The PDK used here is IHP SG13G2 with a modified .lib file: the timing, capacitance and power values were changed, while the .lef, .gds and wire RC files are unchanged. All results below are for the modified .lib, and differ from what the original PDK gives.

## src/rtl/kong_keys_ctrl.sv

```systemverilog
// PS/2 make/break events to Kong move requests: held direction levels plus a one-frame jump pulse.
// Latency: 1 cycle from event to held level; jump shows in the frame after the press. No backpressure.
module kong_keys_ctrl #(
    parameter logic [8:0] KEY_LEFT     = 9'h16B,
    parameter logic [8:0] KEY_RIGHT    = 9'h174,
    parameter logic [8:0] KEY_UP       = 9'h175,
    parameter logic [8:0] KEY_DOWN     = 9'h172,
    parameter logic [8:0] KEY_JUMP     = 9'h029,
    parameter logic [9:0] HOLD_TIMEOUT = 10'd600
) (
    input  logic       clk,
    input  logic       resetN,
    input  logic       startOfFrame,
    input  logic [8:0] keyCode,
    input  logic       make,
    input  logic       brakee,
    input  logic       pause,
    output logic       ask_move_left,
    output logic       ask_move_right,
    output logic       ask_move_up,
    output logic       ask_move_down,
    output logic       ask_move_jump
);

    typedef enum logic {J_IDLE, J_HELD} jump_state_e;

    jump_state_e jump_state_q;
    logic        jump_pending_q;
    logic        jump_active_q;
    logic [3:0]  held_q, held_d;
    logic [9:0]  cnt_q [5];
    logic [9:0]  cnt_d [5];

    logic [4:0]  match;
    logic [4:0]  press;
    logic [4:0]  rel;
    logic [4:0]  held_all;
    logic [4:0]  timeout;
    logic        jump_set;

    // Index 0..3 are left/right/up/down, index 4 is jump.
    assign match    = {keyCode == KEY_JUMP, keyCode == KEY_DOWN, keyCode == KEY_UP,
                       keyCode == KEY_RIGHT, keyCode == KEY_LEFT};
    assign rel      = {5{brakee}} & match;
    assign press    = {5{make & ~brakee}} & match;
    assign held_all = {jump_state_q == J_HELD, held_q};
    assign jump_set = press[4] & (jump_state_q == J_IDLE);

    always_comb begin
        timeout = '0;
        for (int i = 0; i < 5; i++) begin
            cnt_d[i] = cnt_q[i];
            // An event on the key in the timeout frame counts as activity and wins.
            timeout[i] = startOfFrame & held_all[i] & ~(press[i] | rel[i])
                       & (cnt_q[i] >= HOLD_TIMEOUT - 10'd1);
            if (press[i] | rel[i] | timeout[i]) begin
                cnt_d[i] = '0;
            end else if (startOfFrame && held_all[i] && cnt_q[i] != '1) begin
                cnt_d[i] = cnt_q[i] + 10'd1;
            end
        end
    end

    always_comb begin
        held_d = held_q;
        for (int i = 0; i < 4; i++) begin
            if (rel[i]) begin
                held_d[i] = 1'b0;
            end else if (press[i]) begin
                held_d[i] = 1'b1;
            end else if (timeout[i]) begin
                held_d[i] = 1'b0;
            end
        end
    end

    always_ff @(posedge clk or negedge resetN) begin
        if (!resetN) begin
            held_q <= '0;
            for (int i = 0; i < 5; i++) begin
                cnt_q[i] <= '0;
            end
        end else begin
            held_q <= held_d;
            for (int i = 0; i < 5; i++) begin
                cnt_q[i] <= cnt_d[i];
            end
        end
    end

    always_ff @(posedge clk or negedge resetN) begin
        if (!resetN) begin
            jump_state_q   <= J_IDLE;
            jump_pending_q <= 1'b0;
            jump_active_q  <= 1'b0;
        end else begin
            case (jump_state_q)
                J_IDLE: if (press[4]) jump_state_q <= J_HELD;
                J_HELD: if (rel[4] | timeout[4]) jump_state_q <= J_IDLE;
                default: jump_state_q <= J_IDLE;
            endcase
            // A press landing on the frame boundary is kept for the next frame.
            if (startOfFrame) begin
                jump_active_q  <= jump_pending_q & ~pause;
                jump_pending_q <= jump_set;
            end else if (jump_set) begin
                jump_pending_q <= 1'b1;
            end
        end
    end

    assign ask_move_left  = held_q[0] & ~pause;
    assign ask_move_right = held_q[1] & ~pause;
    assign ask_move_up    = held_q[2] & ~pause;
    assign ask_move_down  = held_q[3] & ~pause;
    assign ask_move_jump  = jump_active_q;

endmodule

```

## config.mk

```make
export PLATFORM = ihp-sg13g2
export DESIGN_NAME = kong_keys_ctrl
export DESIGN_NICKNAME = d
export VERILOG_FILES = /design/src/rtl/kong_keys_ctrl.sv
export SDC_FILE = /design/constraint.sdc
export NUM_CORES = 1
export LEC_CHECK = 0
export BUFFER_PORTS_ARGS = -buffer_cell sg13g2_buf_2
export CORE_MARGIN = 25
export CORE_UTILIZATION = 41
export DETAILED_ROUTE_END_ITERATION = 7
export GPL_TIMING_DRIVEN = 1
export LIB_FILES = /design/modified/sg13g2_stdcell_typ_1p20V_25C.lib
export SKIP_LAST_GASP = 1
export SLEW_MARGIN = 20
export SYNTH_ARGS = -nofsm -noshare
export SYNTH_HDL_FRONTEND = slang
export SYNTH_SLANG_ARGS = --single-unit
```

## constraint.sdc

```tcl
create_clock -name clk -period 3.1 [get_ports clk]
set_input_delay 0.62 -clock clk [delete_from_list [all_inputs] [get_ports clk]]
set_output_delay 0.62 -clock clk [all_outputs]
set_load 0.01 [all_outputs]
```

## ihp-sg13g2_excerpts/config.mk

```make
# Excerpt of ihp-sg13g2/config.mk
# A value set with ?= is a default, which the design's own settings replace.
export DONT_USE_CELLS += \
sg13g2_lgcp_1 \
sg13g2_sighold \
sg13g2_slgcp_1 \
sg13g2_dfrbp_2
export IO_PLACER_V ?= Metal2
export IO_PLACER_H ?= Metal3
export CORE_MARGIN ?= 17.5
export PLACE_DENSITY ?= 0.65
export MIN_ROUTING_LAYER    ?= Metal2
export MAX_ROUTING_LAYER    ?= Metal5
```

## ihp-sg13g2_excerpts/tech.lef

```lef
# Excerpt of ihp-sg13g2/lef/sg13g2_tech.lef
LAYER Metal2
  TYPE ROUTING ;
  DIRECTION VERTICAL ;
  PITCH 0.48 ;
  WIDTH 0.20 ;
END Metal2
LAYER Metal3
  TYPE ROUTING ;
  DIRECTION HORIZONTAL ;
  PITCH 0.42 ;
  WIDTH 0.20 ;
END Metal3
LAYER Metal4
  TYPE ROUTING ;
  DIRECTION VERTICAL ;
  PITCH 0.48 ;
  WIDTH 0.20 ;
END Metal4
LAYER Metal5
  TYPE ROUTING ;
  DIRECTION HORIZONTAL ;
  PITCH 0.42 ;
  WIDTH 0.20 ;
END Metal5
# Excerpt of ihp-sg13g2/lef/sg13g2_stdcell.lef
SITE CoreSite
  CLASS CORE ;
  SIZE 0.48 BY 3.78 ;
END CoreSite
```

## ihp-sg13g2_excerpts/setRC.tcl

```tcl
# Excerpt of ihp-sg13g2/setRC.tcl
# kohm/um and pF/um, for estimates until the routed wires are extracted.
set_layer_rc -layer Metal2 -resistance 2.53519E-03 -capacitance 1.69121E-04
set_layer_rc -layer Metal3 -resistance 1.54329E-03 -capacitance 1.82832E-04
set_layer_rc -layer Metal4 -resistance 6.31424E-04 -capacitance 1.66454E-04
set_layer_rc -layer Metal5 -resistance 6.84051E-04 -capacitance 8.57431E-05
set_wire_rc -signal -resistance 2.07259E-03 -capacitance 1.73072E-04
set_wire_rc -clock -resistance 2.48603E-03 -capacitance 1.44812E-04
```

## ihp-sg13g2_excerpts/modified/cells.lib

```liberty
/* modified .lib: these are not the original PDK's values */
/* An excerpt, not the whole library; the values are the modified ones that the flow read. Cells:
   for some kinds of gate, the type with the most total area after synthesis of run 1. Some cells of
   the worst setup path after synthesis of run 1 are included. Delay tables are given for some arcs
   of that path, cut to the rows and columns near its slews and loads. Of an arc's conditions, only
   those that set its delay on the path are kept. Further tables are examples, with their first few
   index points only. Other cells, attributes and tables are omitted. */
/* /design/modified/sg13g2_stdcell_typ_1p20V_25C.lib (modified) */
library (sg13g2_stdcell_typ_1p20V_25C) {
  delay_model : table_lookup;
  capacitive_load_unit (1,pf);
  leakage_power_unit : "1pW";
  time_unit : "1ns";
  voltage_unit : "1V";
  input_threshold_pct_fall : 50;
  input_threshold_pct_rise : 50;
  nom_voltage : 1.2;
  output_threshold_pct_fall : 50;
  output_threshold_pct_rise : 50;
  slew_lower_threshold_pct_fall : 20;
  slew_lower_threshold_pct_rise : 20;
  slew_upper_threshold_pct_fall : 80;
  slew_upper_threshold_pct_rise : 80;
  power_lut_template (POWER_7x7ds1) {
    variable_1 : input_transition_time;
    variable_2 : total_output_net_capacitance;
  }
  lu_table_template (TIMING_DELAY_7x7ds1) {
    variable_1 : input_net_transition;
    variable_2 : total_output_net_capacitance;
  }
  power_lut_template (passive_POWER_7x1ds1) {
    variable_1 : input_transition_time;
  }
  cell (sg13g2_a21o_1) {
    area : 12.7008;
    cell_leakage_power : 126.637;
    pin (X) {
      direction : "output";
      function : "((A1*A2)+B1)";
      max_capacitance : 0.3;
      timing () {
        related_pin : "A1";
        timing_sense : positive_unate;
        timing_type : combinational;
        cell_rise (TIMING_DELAY_7x7ds1) {
          index_1 ("0.0186, 0.0966");
          index_2 ("0.001, 0.0234, 0.039");
          values ( \
            "0.0597688, 0.11208, 0.14465", \
            "0.0863158, 0.13872, 0.171274" \
          );
        }
      }
    }
    pin (A1) {
      direction : "input";
      capacitance : 0.00277193;
    }
    pin (A2) {
      direction : "input";
      capacitance : 0.00286349;
    }
    pin (B1) {
      direction : "input";
      capacitance : 0.00268426;
    }
  }
  cell (sg13g2_and3_1) {
    area : 12.7008;
    cell_leakage_power : 155.462;
    pin (X) {
      direction : "output";
      function : "(A*B*C)";
      max_capacitance : 0.3;
      timing () {
        related_pin : "A";
        timing_sense : positive_unate;
        timing_type : combinational;
        cell_rise (TIMING_DELAY_7x7ds1) {
          index_1 ("0.0186, 0.0966, 0.174");
          index_2 ("0.001, 0.0234");
          values ( \
            "0.0683243, 0.125786", \
            "0.092492, 0.150342", \
            "0.110085, 0.169102" \
          );
        }
      }
      internal_power () {
        related_pin : "C";
        rise_power (POWER_7x7ds1) {
          index_1 ("0.0186, 0.0966");
          index_2 ("0.001, 0.0234");
          values ( \
            "0.0105054, 0.0108811", \
            "0.010278, 0.0106558" \
          );
        }
      }
    }
    pin (A) {
      direction : "input";
      capacitance : 0.00339786;
    }
    pin (B) {
      direction : "input";
      capacitance : 0.00336931;
    }
    pin (C) {
      direction : "input";
      capacitance : 0.00338012;
    }
  }
  cell (sg13g2_buf_1) {
    area : 7.2576;
    cell_leakage_power : 95.9758;
    pin (X) {
      direction : "output";
      function : "A";
      max_capacitance : 0.3;
    }
    pin (A) {
      direction : "input";
      capacitance : 0.00282924;
    }
  }
  cell (sg13g2_buf_2) {
    area : 9.072;
    pin (X) {
      direction : "output";
      function : "A";
      max_capacitance : 0.6;
      timing () {
        related_pin : "A";
        timing_sense : positive_unate;
        timing_type : combinational;
        cell_rise (TIMING_DELAY_7x7ds1) {
          index_1 ("0.0186, 0.0966");
          index_2 ("0.001, 0.0468");
          values ( \
            "0.045976, 0.103486", \
            "0.0766769, 0.135073" \
          );
        }
      }
    }
    pin (A) {
      direction : "input";
      capacitance : 0.00327407;
    }
  }
  cell (sg13g2_dfrbpq_1) {
    area : 48.9888;
    cell_leakage_power : 408.413;
    pin (Q) {
      direction : "output";
      function : "IQ";
      max_capacitance : 0.3;
      timing () {
        related_pin : "CLK";
        timing_sense : non_unate;
        timing_type : rising_edge;
        cell_rise (TIMING_DELAY_7x7ds1) {
          index_1 ("0.0186, 0.0966");
          index_2 ("0.001, 0.0234, 0.039");
          values ( \
            "0.162564, 0.230418, 0.275467", \
            "0.201638, 0.27009, 0.315259" \
          );
        }
      }
    }
    pin (CLK) {
      direction : "input";
      capacitance : 0.0026312;
      internal_power () {
        rise_power (passive_POWER_7x1ds1) {
          index_1 ("0.0186, 0.0966, 0.174");
          values ( \
            "0.00983165, 0.00948784, 0.00951134" \
          );
        }
      }
    }
    pin (D) {
      direction : "input";
      capacitance : 0.00134864;
    }
    pin (RESET_B) {
      direction : "input";
      capacitance : 0.00483233;
    }
    ff (IQ,IQN) {
      clear : "RESET_B'";
      clocked_on : "CLK";
      next_state : "D";
    }
  }
  cell (sg13g2_inv_1) {
    area : 5.4432;
    cell_leakage_power : 73.7137;
    pin (Y) {
      direction : "output";
      function : "!(A)";
      max_capacitance : 0.3;
      timing () {
        related_pin : "A";
        timing_sense : negative_unate;
        timing_type : combinational;
        cell_rise (TIMING_DELAY_7x7ds1) {
          index_1 ("0.0186, 0.0966, 0.174");
          index_2 ("0.001, 0.0234");
          values ( \
            "0.0269398, 0.111215", \
            "0.0521818, 0.166866", \
            "0.0647917, 0.210949" \
          );
        }
      }
    }
    pin (A) {
      direction : "input";
      capacitance : 0.00378503;
    }
  }
  cell (sg13g2_mux2_1) {
    area : 18.144;
    cell_leakage_power : 221.705;
    pin (X) {
      direction : "output";
      function : "(!S*A0)+(S*A1)";
      max_capacitance : 0.3;
      timing () {
        related_pin : "A0";
        timing_sense : positive_unate;
        timing_type : combinational;
        cell_rise (TIMING_DELAY_7x7ds1) {
          index_1 ("0.0186, 0.0966");
          index_2 ("0.001, 0.0234");
          values ( \
            "0.0902045, 0.170837", \
            "0.130753, 0.211765" \
          );
        }
      }
    }
    pin (A0) {
      direction : "input";
      capacitance : 0.00380935;
    }
    pin (A1) {
      direction : "input";
      capacitance : 0.00395192;
    }
    pin (S) {
      direction : "input";
      capacitance : 0.00691892;
    }
  }
  cell (sg13g2_nand3_1) {
    area : 9.072;
    cell_leakage_power : 65.3886;
    pin (Y) {
      direction : "output";
      function : "!(A*B*C)";
      max_capacitance : 0.3;
      timing () {
        related_pin : "A";
        timing_sense : negative_unate;
        timing_type : combinational;
        cell_rise (TIMING_DELAY_7x7ds1) {
          index_1 ("0.0186, 0.0966");
          index_2 ("0.001, 0.0234");
          values ( \
            "0.0176768, 0.0616772", \
            "0.034013, 0.0913339" \
          );
        }
      }
      internal_power () {
        related_pin : "C";
        rise_power (POWER_7x7ds1) {
          index_1 ("0.0186, 0.0966");
          index_2 ("0.001, 0.0234");
          values ( \
            "0.00204897, 0.00205935", \
            "0.001864, 0.0019664" \
          );
        }
      }
    }
    pin (A) {
      direction : "input";
      capacitance : 0.0037725;
    }
    pin (B) {
      direction : "input";
      capacitance : 0.00394243;
    }
    pin (C) {
      direction : "input";
      capacitance : 0.00390271;
    }
  }
  cell (sg13g2_nor3_1) {
    area : 9.072;
    cell_leakage_power : 104.593;
    pin (Y) {
      direction : "output";
      function : "!(A+B+C)";
      max_capacitance : 0.3;
      timing () {
        related_pin : "A";
        timing_sense : negative_unate;
        timing_type : combinational;
        cell_fall (TIMING_DELAY_7x7ds1) {
          index_1 ("0.0186, 0.0966");
          index_2 ("0.001, 0.0234, 0.039");
          values ( \
            "0.0361438, 0.10231, 0.145948", \
            "0.0767074, 0.163375, 0.209925" \
          );
        }
      }
    }
    pin (A) {
      direction : "input";
      capacitance : 0.00292065;
    }
    pin (B) {
      direction : "input";
      capacitance : 0.00293159;
    }
    pin (C) {
      direction : "input";
      capacitance : 0.0028118;
    }
  }
  cell (sg13g2_o21ai_1) {
    area : 9.072;
    cell_leakage_power : 103.845;
    pin (Y) {
      direction : "output";
      function : "!((A1+A2)*B1)";
      max_capacitance : 0.3;
      timing () {
        related_pin : "B1";
        timing_sense : negative_unate;
        timing_type : combinational;
        when : "(!A1 * A2)";
        cell_rise (TIMING_DELAY_7x7ds1) {
          index_1 ("0.0186, 0.0966, 0.174");
          index_2 ("0.001, 0.0234");
          values ( \
            "0.0243765, 0.0965926", \
            "0.0464926, 0.136948", \
            "0.0581364, 0.170609" \
          );
        }
      }
    }
    pin (A1) {
      direction : "input";
      capacitance : 0.00397843;
    }
    pin (A2) {
      direction : "input";
      capacitance : 0.00394191;
    }
    pin (B1) {
      direction : "input";
      capacitance : 0.00378736;
    }
  }
  cell (sg13g2_or2_1) {
    area : 9.072;
    cell_leakage_power : 112.597;
    pin (X) {
      direction : "output";
      function : "(A+B)";
      max_capacitance : 0.3;
    }
    pin (A) {
      direction : "input";
      capacitance : 0.00353031;
    }
    pin (B) {
      direction : "input";
      capacitance : 0.00328488;
    }
  }
  cell (sg13g2_or4_1) {
    area : 14.5152;
    pin (X) {
      direction : "output";
      function : "(A+B+C+D)";
      max_capacitance : 0.3;
      timing () {
        related_pin : "A";
        timing_sense : positive_unate;
        timing_type : combinational;
        cell_fall (TIMING_DELAY_7x7ds1) {
          index_1 ("0.0186, 0.0966, 0.174");
          index_2 ("0.001, 0.0234, 0.039");
          values ( \
            "0.242223, 0.35528, 0.408662", \
            "0.276263, 0.389293, 0.443609", \
            "0.300819, 0.414662, 0.468521" \
          );
        }
      }
    }
    pin (A) {
      direction : "input";
      capacitance : 0.00370063;
    }
    pin (B) {
      direction : "input";
      capacitance : 0.00357092;
    }
    pin (C) {
      direction : "input";
      capacitance : 0.00352408;
    }
    pin (D) {
      direction : "input";
      capacitance : 0.00340667;
    }
  }
  cell (sg13g2_or4_2) {
    area : 16.3296;
    pin (X) {
      direction : "output";
      function : "(A+B+C+D)";
      max_capacitance : 0.6;
      timing () {
        related_pin : "C";
        timing_sense : positive_unate;
        timing_type : combinational;
        cell_fall (TIMING_DELAY_7x7ds1) {
          index_1 ("0.0186, 0.0966, 0.174");
          index_2 ("0.001, 0.0468");
          values ( \
            "0.275188, 0.412171", \
            "0.308807, 0.445887", \
            "0.339307, 0.476758" \
          );
        }
      }
    }
    pin (A) {
      direction : "input";
      capacitance : 0.00367213;
    }
    pin (B) {
      direction : "input";
      capacitance : 0.00356804;
    }
    pin (C) {
      direction : "input";
      capacitance : 0.0035228;
    }
    pin (D) {
      direction : "input";
      capacitance : 0.00340063;
    }
  }
  cell (sg13g2_xnor2_1) {
    area : 14.5152;
    cell_leakage_power : 177.238;
    pin (Y) {
      direction : "output";
      function : "!(A^B)";
      max_capacitance : 0.3;
      timing () {
        related_pin : "A";
        timing_sense : non_unate;
        timing_type : combinational;
        cell_rise (TIMING_DELAY_7x7ds1) {
          index_1 ("0.0186, 0.0966");
          index_2 ("0.001, 0.0234, 0.039");
          values ( \
            "0.0516763, 0.177094, 0.26253", \
            "0.0778409, 0.207654, 0.293435" \
          );
        }
      }
    }
    pin (A) {
      direction : "input";
      capacitance : 0.00545314;
    }
    pin (B) {
      direction : "input";
      capacitance : 0.00493566;
    }
  }
}
```

The following results are with the modified .lib, not the original.
The excerpt's cells in the synthesized netlist of run 1
{"cell": "dfrbpq_1", "count": 57, "area_um2": 2792.4}
{"cell": "and3_1", "count": 24, "area_um2": 304.8}
{"cell": "nand3_1", "count": 24, "area_um2": 217.7}
{"cell": "o21ai_1", "count": 23, "area_um2": 208.7}
{"cell": "nor3_1", "count": 21, "area_um2": 190.5}
{"cell": "mux2_1", "count": 10, "area_um2": 181.4}
{"cell": "a21o_1", "count": 11, "area_um2": 139.7}
{"cell": "or2_1", "count": 11, "area_um2": 99.8}
{"cell": "inv_1", "count": 16, "area_um2": 87.1}
{"cell": "buf_1", "count": 9, "area_um2": 65.3}
{"cell": "buf_2", "count": 6, "area_um2": 54.4}
{"cell": "or4_1", "count": 3, "area_um2": 43.5}
{"cell": "or4_2", "count": 1, "area_um2": 16.3}
{"cell": "xnor2_1", "count": 1, "area_um2": 14.5}
{"cell": "other types (18)", "count": 175, "area_um2": 1763.2}
{"cell": "total", "count": 392, "area_um2": 6179.5}

Slew, load and delay along the worst setup path after synthesis of run 1
No wires, ideal clock.
{"block": "synth_path_start", "path_type": "input to register", "input_arrival_ns": 0.6200}
{"cell": "or4_1", "arc": "A->X", "edge_in_out": "fall->fall", "input_transition_ns": 0.0000, "load_pF": 0.0062, "arc_delay_ns": 0.2603, "out_arrival_ns": 0.8803}
{"cell": "or4_2", "arc": "C->X", "edge_in_out": "fall->fall", "input_transition_ns": 0.0679, "load_pF": 0.0037, "arc_delay_ns": 0.3045, "out_arrival_ns": 1.1848}
{"cell": "o21ai_1", "arc": "B1->Y", "edge_in_out": "fall->rise", "input_transition_ns": 0.0691, "load_pF": 0.0033, "arc_delay_ns": 0.0474, "out_arrival_ns": 1.2322}
{"cell": "buf_2", "arc": "A->X", "edge_in_out": "rise->rise", "input_transition_ns": 0.0695, "load_pF": 0.0290, "arc_delay_ns": 0.1015, "out_arrival_ns": 1.3337}
{"cell": "nor3_1", "arc": "A->Y", "edge_in_out": "rise->fall", "input_transition_ns": 0.0578, "load_pF": 0.0014, "arc_delay_ns": 0.0577, "out_arrival_ns": 1.3914}
{"block": "synth_path_end", "arrival_time_ns": 1.3914, "t_required_ns": 2.9681, "setup_slack_ns": 1.5767}

The following results are with the modified .lib, not the original.
==> run_results.csv, run 1 <==
group,metric,value,unit
status,status,"complete, but fails checks",
status,violations,"max-fanout violations",
pwr,max-vdd-ir-drop,0.006015,V
logic_synthesis,synth_nets,407,
detailed_routing,drt_first_iter_violations,142,
detailed_routing,via_count,2958,
timing,max_freq,632.4,MHz
setup_path,reg2reg_depth,5,
timing,drv_fanout,1,
clock_tree,clkTransAtPathRegs,0.03,ns
clock_tree,htreeDepth,4,
global_routing,antenna_found_initial,0,
die,die_w,172.8,microns
timing,final-setup-viol-count,0,
timing,rsz0062_at_grt,"false",
finish,nets,442,
setup_path,startpoint_type,"primary input",
finish,stdcell_area,0.006748,sq mm
setup_path,rrSetupSlack,1.92,ns
die,num_rows,32,
die,core,0.01475,sq mm
pwr,p_clk_frac,0.248,
global_routing,grt.overflow.total,0,
timing,worst_pin_slew,0.4885,ns
pwr,p_per_area,323.1,mW/mm^2
setup_path,end_kind,"output port",
clock_tree,clock_latency,0.29,ns
flow_run,cap_violations,0,
global_routing,grt_pass1_wl,17580,microns
setup_path,crit_type,"in -> out",
logic_synthesis,yosysWarnings,1,
global_routing,grt_max_degree,17,
pwr,intPower,1.595,mW
clock_tree,root_buffer,"buf_4",
logic_synthesis,synth_seq_cells,57,
detailed_routing,metal3_length,4700,microns
setup_path,arrival,0.96,ns
timing,maxSlewViolCount,0,
finish,syn_to_final_growth,9.190,%
pwr,p_seq_frac,0.578,
clock_tree,cts_buffer_depth,2,
timing,hold_violations,0,
detailed_routing,metal4_length,307,microns
place,dp_hpwl,7889,microns
logic_synthesis,syn_area,0.006180,sq mm
logic_synthesis,ys_seq_area_frac,0.4519,
setup_path,timing.rr.start,"cnt_q[8]$_DFFE_PN0P_",
clock_tree,tritoncts,"done",
timing,fin_skew,0.002878,ns
die,io_pins,20,
clock_tree,cts_buffers,17,
pwr,combPwrFrac,0.174,
detailed_routing,via_per_inst,6.847,
pwr,cellLeakagePower,369.4,nW
logic_synthesis,avgSynthCellArea,15.76,sq um
detailed_routing,routedWlPerCell,24.69,microns
setup_path,critPathMaxFanout,5,
clock_tree,cts_resized,0,
detailed_routing,dr.pass1.iters,4,
clock_tree,postCtsSetupRepairBufs,0,
place,port_buffers,19,
setup_path,worst_ep_required_time,2.48,ns
hold_path,min_delay_path_depth,2,
finish,antenna_cells,0,
finish,drive_above_1_share,0.09954,
clock_tree,cts.sinks,57,
global_routing,grt.total_usage,0.05077,
detailed_routing,wl_metal2,5659,microns
place,finalWeightedCongestion,0.4853,
place,placedCellCount,408,
hold_path,hold_path_class,"reg -> reg",
timing,min_period_over_period,0.5101,
global_routing,grt_pass1_vias,2961,
pwr,switching_share,0.2681,
timing,period_minus_slack,1.581,ns
logic_synthesis,synthesis.instances,392,
clock_tree,cts_hold_buf,0,
die,die_h,172.8,microns
detailed_routing,drc,0,
hold_path,hold_path_end,"cnt_q[3]$_DFFE_PN0P_",
pwr,switchingPower,584.5,uW
die,nWellTaps,0,
timing,fin_setup_tns,0,ns
die,dieArea,0.02985,sq mm
detailed_routing,drtAntennaViolNets,0,
place,postPlaceCellArea,0.006305,sq mm
finish,layoutNonFillerInstCount,432,
detailed_routing,wirelength,10670,microns
detailed_routing,routed.top_layer,"Metal4",
logic_synthesis,synth.distinct_cells,32,
setup_path,r2r_end,"cnt_q[8]$_DFFE_PN0P_",
timing,max-slew-margin-rel,0.8052,
hold_path,worst_hold_startpoint,"cnt_q[3]$_DFFE_PN0P_",
die,initial_core_util,0.4190,
registers in the layout (all words and copies together), names as in the netlist:
signal,flops
jump_pending_q,1
ask_move_jump,1
jump_state_q,1
cnt_q,50
held_q,4
placed cells by master, fill, tap and decap left out, drive strengths merged, types with 8 or more instances in the layout:
cell type and n:
buf 57, and4 11, and2 27, a221oi 8, mux2 10, o21ai 23, a21o 11, or2 11
nor2 23, nand4 17, nand2 26, and3 24, inv 16, a21oi 14, nor3 22, dfrbpq 57
a22oi 10, nand3 24, nand2b 11
critical path, cell delays in order:
cell and delay [ns]:
buf_2 0.07, nor2_1 0.16, buf_2 0.11
cell type report:
type                            instances  area, sq um
Fill cell                             880         8000
Clock buffer                           24        442.7
Multi-Input combinational cell        302         3152
Sequential cell                        57         2792
Inverter                               16        87.09
Timing Repair Buffer                   33        274.0
logic make-up (layout without fill, tap and decap cells):
kind of cell,count (synthesis),after routing,synth area share
buf+inv,33,73,0.03817
mux,10,10,0.02936
simple gates,225,225,0.3650
flops,57,57,0.4519
compound gates,66,66,0.1133
xor+xnor,1,1,0.002349
worst max-delay path by stage:
stage                     from               endpoint  slack, ns  depth (start not counted)
finish                   pause          ask_move_left       1.52                          3
global route        keyCode[7]  cnt_q[19]$_DFFE_PN0P_       1.45                          5
CTS                      pause          ask_move_left       1.52                          3
detailed placement  keyCode[7]  cnt_q[19]$_DFFE_PN0P_       1.27                          5
global placement    keyCode[6]   cnt_q[8]$_DFFE_PN0P_       1.30                          6
floorplan           keyCode[6]   cnt_q[2]$_DFFE_PN0P_       1.58                          5
through the flow:
step / hold slack [ns] / total power, mW / util / worst slack (ns)
finish: 0.3078 / 2.180 / 0.4576 / 1.519
global route: 0.3347 / 2.299 / 0.4576 / 1.450
CTS: 0.3091 / 2.194 / 0.4576 / 1.518
detailed placement: 0.3018 / 1.641 / 0.4275 / 1.270
global placement: 0.3031 / 1.631 / 0.4275 / 1.298
floorplan: 0.2839 / 1.537 / - / 1.577
cell usage after synthesis, drive strengths merged:
cell / number / area [sq um]
dfrbpq: 57 / 2792
and2: 27 / 244.9
nand2: 26 / 188.7
and3: 24 / 304.8
nand3: 24 / 217.7
nor2: 23 / 174.2
o21ai: 23 / 208.7
nor3: 22 / 206.8
buf: 17 / 148.8
nand4: 17 / 185.1
inv: 16 / 87.09
a21oi: 14 / 127.0
a21o: 11 / 139.7
and4: 11 / 159.7
nand2b: 11 / 105.2
or2: 11 / 99.79
a22oi: 10 / 108.5
mux2: 10 / 181.4
a221oi: 8 / 116.1
nor4: 7 / 97.98
or3: 7 / 88.91
nand3b: 6 / 76.20
nor2b: 5 / 45.36
or4: 4 / 59.88
xnor2: 1 / 14.52
per-layer routing:
| layer | up-vias | GRT usage |
|---|---|---|
| Metal4 | 0 | 0.0007682 |
| Metal1 | 1549 | - |
| Metal5 | - | 0 |
| Metal3 | 49 | 0.08129 |
| Metal2 | 1360 | 0.1261 |
power by group through the flow:
stage	Clock [mW]	Sequential, mW	Combinational, mW
detailed placement	0	1.26	0.376
global route	0.588	1.29	0.426
floorplan	0	1.21	0.325
finish	0.540	1.26	0.380
CTS	0.556	1.26	0.379
global placement	0	1.26	0.369
(Power assumes the default switching activity.)
==> run 2, diff against run 1 <==
==> constraint.sdc (replaced) <==
create_clock -name clk -period 1.6 [get_ports clk]
set_input_delay 0.32 -clock clk [delete_from_list [all_inputs] [get_ports clk]]
set_output_delay 0.32 -clock clk [all_outputs]
set_load 0.01 [all_outputs]
The following results are with the modified .lib, not the original.
==> run 2 against run 1 <==
Net effect:
- largest cell class unchanged
- clock power up 96%
- first-iteration DRC count down 19%
- non-clock buffer count rose by 10
- hold slack got worse by 0.11 ns
- the flow still finishes with violations (max-fanout violations)
==> run_results.csv, run 2 (synthesis gave the netlist of run 1 again) <==
group,metric,value,unit
status,status,"complete, but fails checks",
status,violations,"max-fanout violations",
timing,max_freq,817.8,MHz
setup_path,r2r_end,"cnt_q[28]$_DFFE_PN0P_",
finish,final_cell_mix,"dfrbpq_1 (57), buf_1 (30), and2_1 (27)",
global_routing,grt_pass1_vias,2925,
detailed_routing,wl_metal2,5641,microns
global_routing,grt_pass1_wl,17430,microns
setup_path,slowest_delay,0.33,ns
global_routing,use_metal3,0.08296,
place,placedCellCount,418,
setup_path,arrival,1.38,ns
die,initial_core_util,0.4190,
detailed_routing,metal3_length,4891,microns
die,die_h,172.8,microns
finish,top_register,"cnt_q",
die,num_rows,32,
setup_path,end_kind,"flip-flop",
timing,fin_skew,0.01472,ns
detailed_routing,drtAntennaViolNets,0,
finish,drive_above_1_share,0.09955,
setup_path,path_buf_inv,2,
global_routing,use_metal4,0,
detailed_routing,wirelength,10750,microns
hold_path,hold_path_class,"in -> reg",
detailed_routing,drt_first_iter_violations,115,
clock_tree,cts_resized,0,
place,dp_hpwl,8069,microns
pwr,p_seq_frac,0.576,
place,port_buffers,19,
pwr,switching_share,0.2708,
setup_path,timing.rr.start,"cnt_q[24]$_DFFE_PN0P_",
pwr,cellLeakagePower,369.4,nW
flow_run,cap_violations,0,
detailed_routing,metal4_length,212,microns
global_routing,grt.total_usage,0.05134,
pwr,combPwrFrac,0.174,
setup_path,critPathMaxFanout,6,
die,dieArea,0.02985,sq mm
timing,min_period_over_period,0.7642,
global_routing,antenna_found_initial,0,
clock_tree,clkTransAtPathRegs,0.02,ns
place,finalWeightedCongestion,0.4937,
finish,reg_top3,"cnt_q x50, held_q x4",
detailed_routing,via_count,3013,
finish,antenna_cells,0,
pwr,max-vdd-ir-drop,0.008263,V
setup_path,critPathTopFamily,"simple AND/OR/NAND/NOR gates",
timing,hold_violations,0,
finish,largest_reg_flops,50,
timing,final-setup-viol-count,0,
finish,final_core_util,0.4626,
timing,max-slew-margin-rel,0.8811,
detailed_routing,via_per_inst,6.817,
hold_path,worst_hold_startpoint,"brakee",
detailed_routing,drc,0,
finish,layoutNonFillerInstCount,442,
timing,worst_pin_slew,0.2980,ns
clock_tree,cts_buffers,17,
global_routing,top_usage_layer,"Metal2",
detailed_routing,routedWlPerCell,24.31,microns
setup_path,reg2reg_depth,4,
finish,nets,452,
setup_path,worst_ep_required_time,1.76,ns
die,core,0.01475,sq mm
die,nWellTaps,0,
setup_path,rrSetupSlack,0.41,ns
clock_tree,root_buffer,"buf_4",
setup_path,slowest_stage,"or4_2",
finish,syn_to_final_growth,10.39,%
setup_path,path_cells,"buf_2, or4_1, or4_2, o21ai_1, buf_1, nor3_1",
pwr,p_clk_frac,0.250,
clock_tree,tritoncts,"done",
timing,period_minus_slack,1.223,ns
global_routing,grt_max_degree,17,
pwr,switchingPower,1.149,mW
pwr,intPower,3.094,mW
hold_path,hold_path_end,"jump_state_q$_DFF_PN0_",
hold_path,min_delay_path_depth,2,
timing,rsz0062_at_grt,"false",
die,io_pins,20,
clock_tree,cts_buffer_depth,2,
clock_tree,clock_latency,0.30,ns
timing,maxSlewViolCount,0,
die,die_w,172.8,microns
timing,fin_setup_tns,0,ns
clock_tree,cts.sinks,57,
setup_path,crit_type,"in -> reg",
clock_tree,htreeDepth,4,
global_routing,grt.overflow.total,0,
timing,drv_fanout,1,
clock_tree,cts_hold_buf,0,
clock_tree,postCtsSetupRepairBufs,0,
pwr,p_per_area,622.0,mW/mm^2
finish,final_common_cell,"dfrbpq_1",
setup_path,startpoint_type,"primary input",
global_routing,grtUsagemetal2,0.1274,
detailed_routing,dr.pass1.iters,4,
timing,holdWs,0.1983,ns
==> run 2: changes by cell type in the layout (fill, tap and decap cells not counted), sizes merged <==
cell,before,now
buf,57,67
==> run 2: power by group through the flow <==
stage / sequential, mW / clock [mW] / combinational [mW]
3_3_place_gp: 2.45 / 0 / 0.713
5_1_grt: 2.49 / 1.15 / 0.826
3_5_place_dp: 2.45 / 0 / 0.734
4_1_cts: 2.44 / 1.08 / 0.737
6_report: 2.45 / 1.06 / 0.737
2_1_floorplan: 2.35 / 0 / 0.629
==> run 2: worst max path at each step <==
stage | start | to | slack, ns | depth (start not counted)
global placement | keyCode[6] | cnt_q[8]$_DFFE_PN0P_ | 0.12 | 6
detailed placement | keyCode[6] | cnt_q[5]$_DFFE_PN0P_ | 0.08 | 6
floorplan | keyCode[6] | cnt_q[2]$_DFFE_PN0P_ | 0.38 | 5
finish | keyCode[6] | cnt_q[5]$_DFFE_PN0P_ | 0.38 | 6
global route | cnt_q[7]$_DFFE_PN0P_ | cnt_q[8]$_DFFE_PN0P_ | 0.32 | 5
CTS | keyCode[6] | cnt_q[5]$_DFFE_PN0P_ | 0.39 | 6
==> run 2: layout make-up <==
type | instances | area [sq um]
clock buffers | 24 | 442.7
fillers | 866 | 7925
repair buffers | 43 | 348.4
multi-input cells | 302 | 3152
inverters | 16 | 87.09
flip-flops and latches | 57 | 2792
==> run 2: routing by layer <==
metal	share of wire	vias up
Metal5	0.000093	-
Metal4	0.020	2
Metal3	0.46	56
Metal2	0.52	1387
Metal1	-	1568
==> run 2: through the flow <==
stage	cell area, sq um	power [mW]	worst slack [ns]
floorplan	6180	2.978	0.3767
global placement	6379	3.162	0.1155
detailed placement	6379	3.183	0.08296
CTS	6822	4.262	0.3922
global route	6822	4.464	0.3155
finish	6822	4.243	0.3772
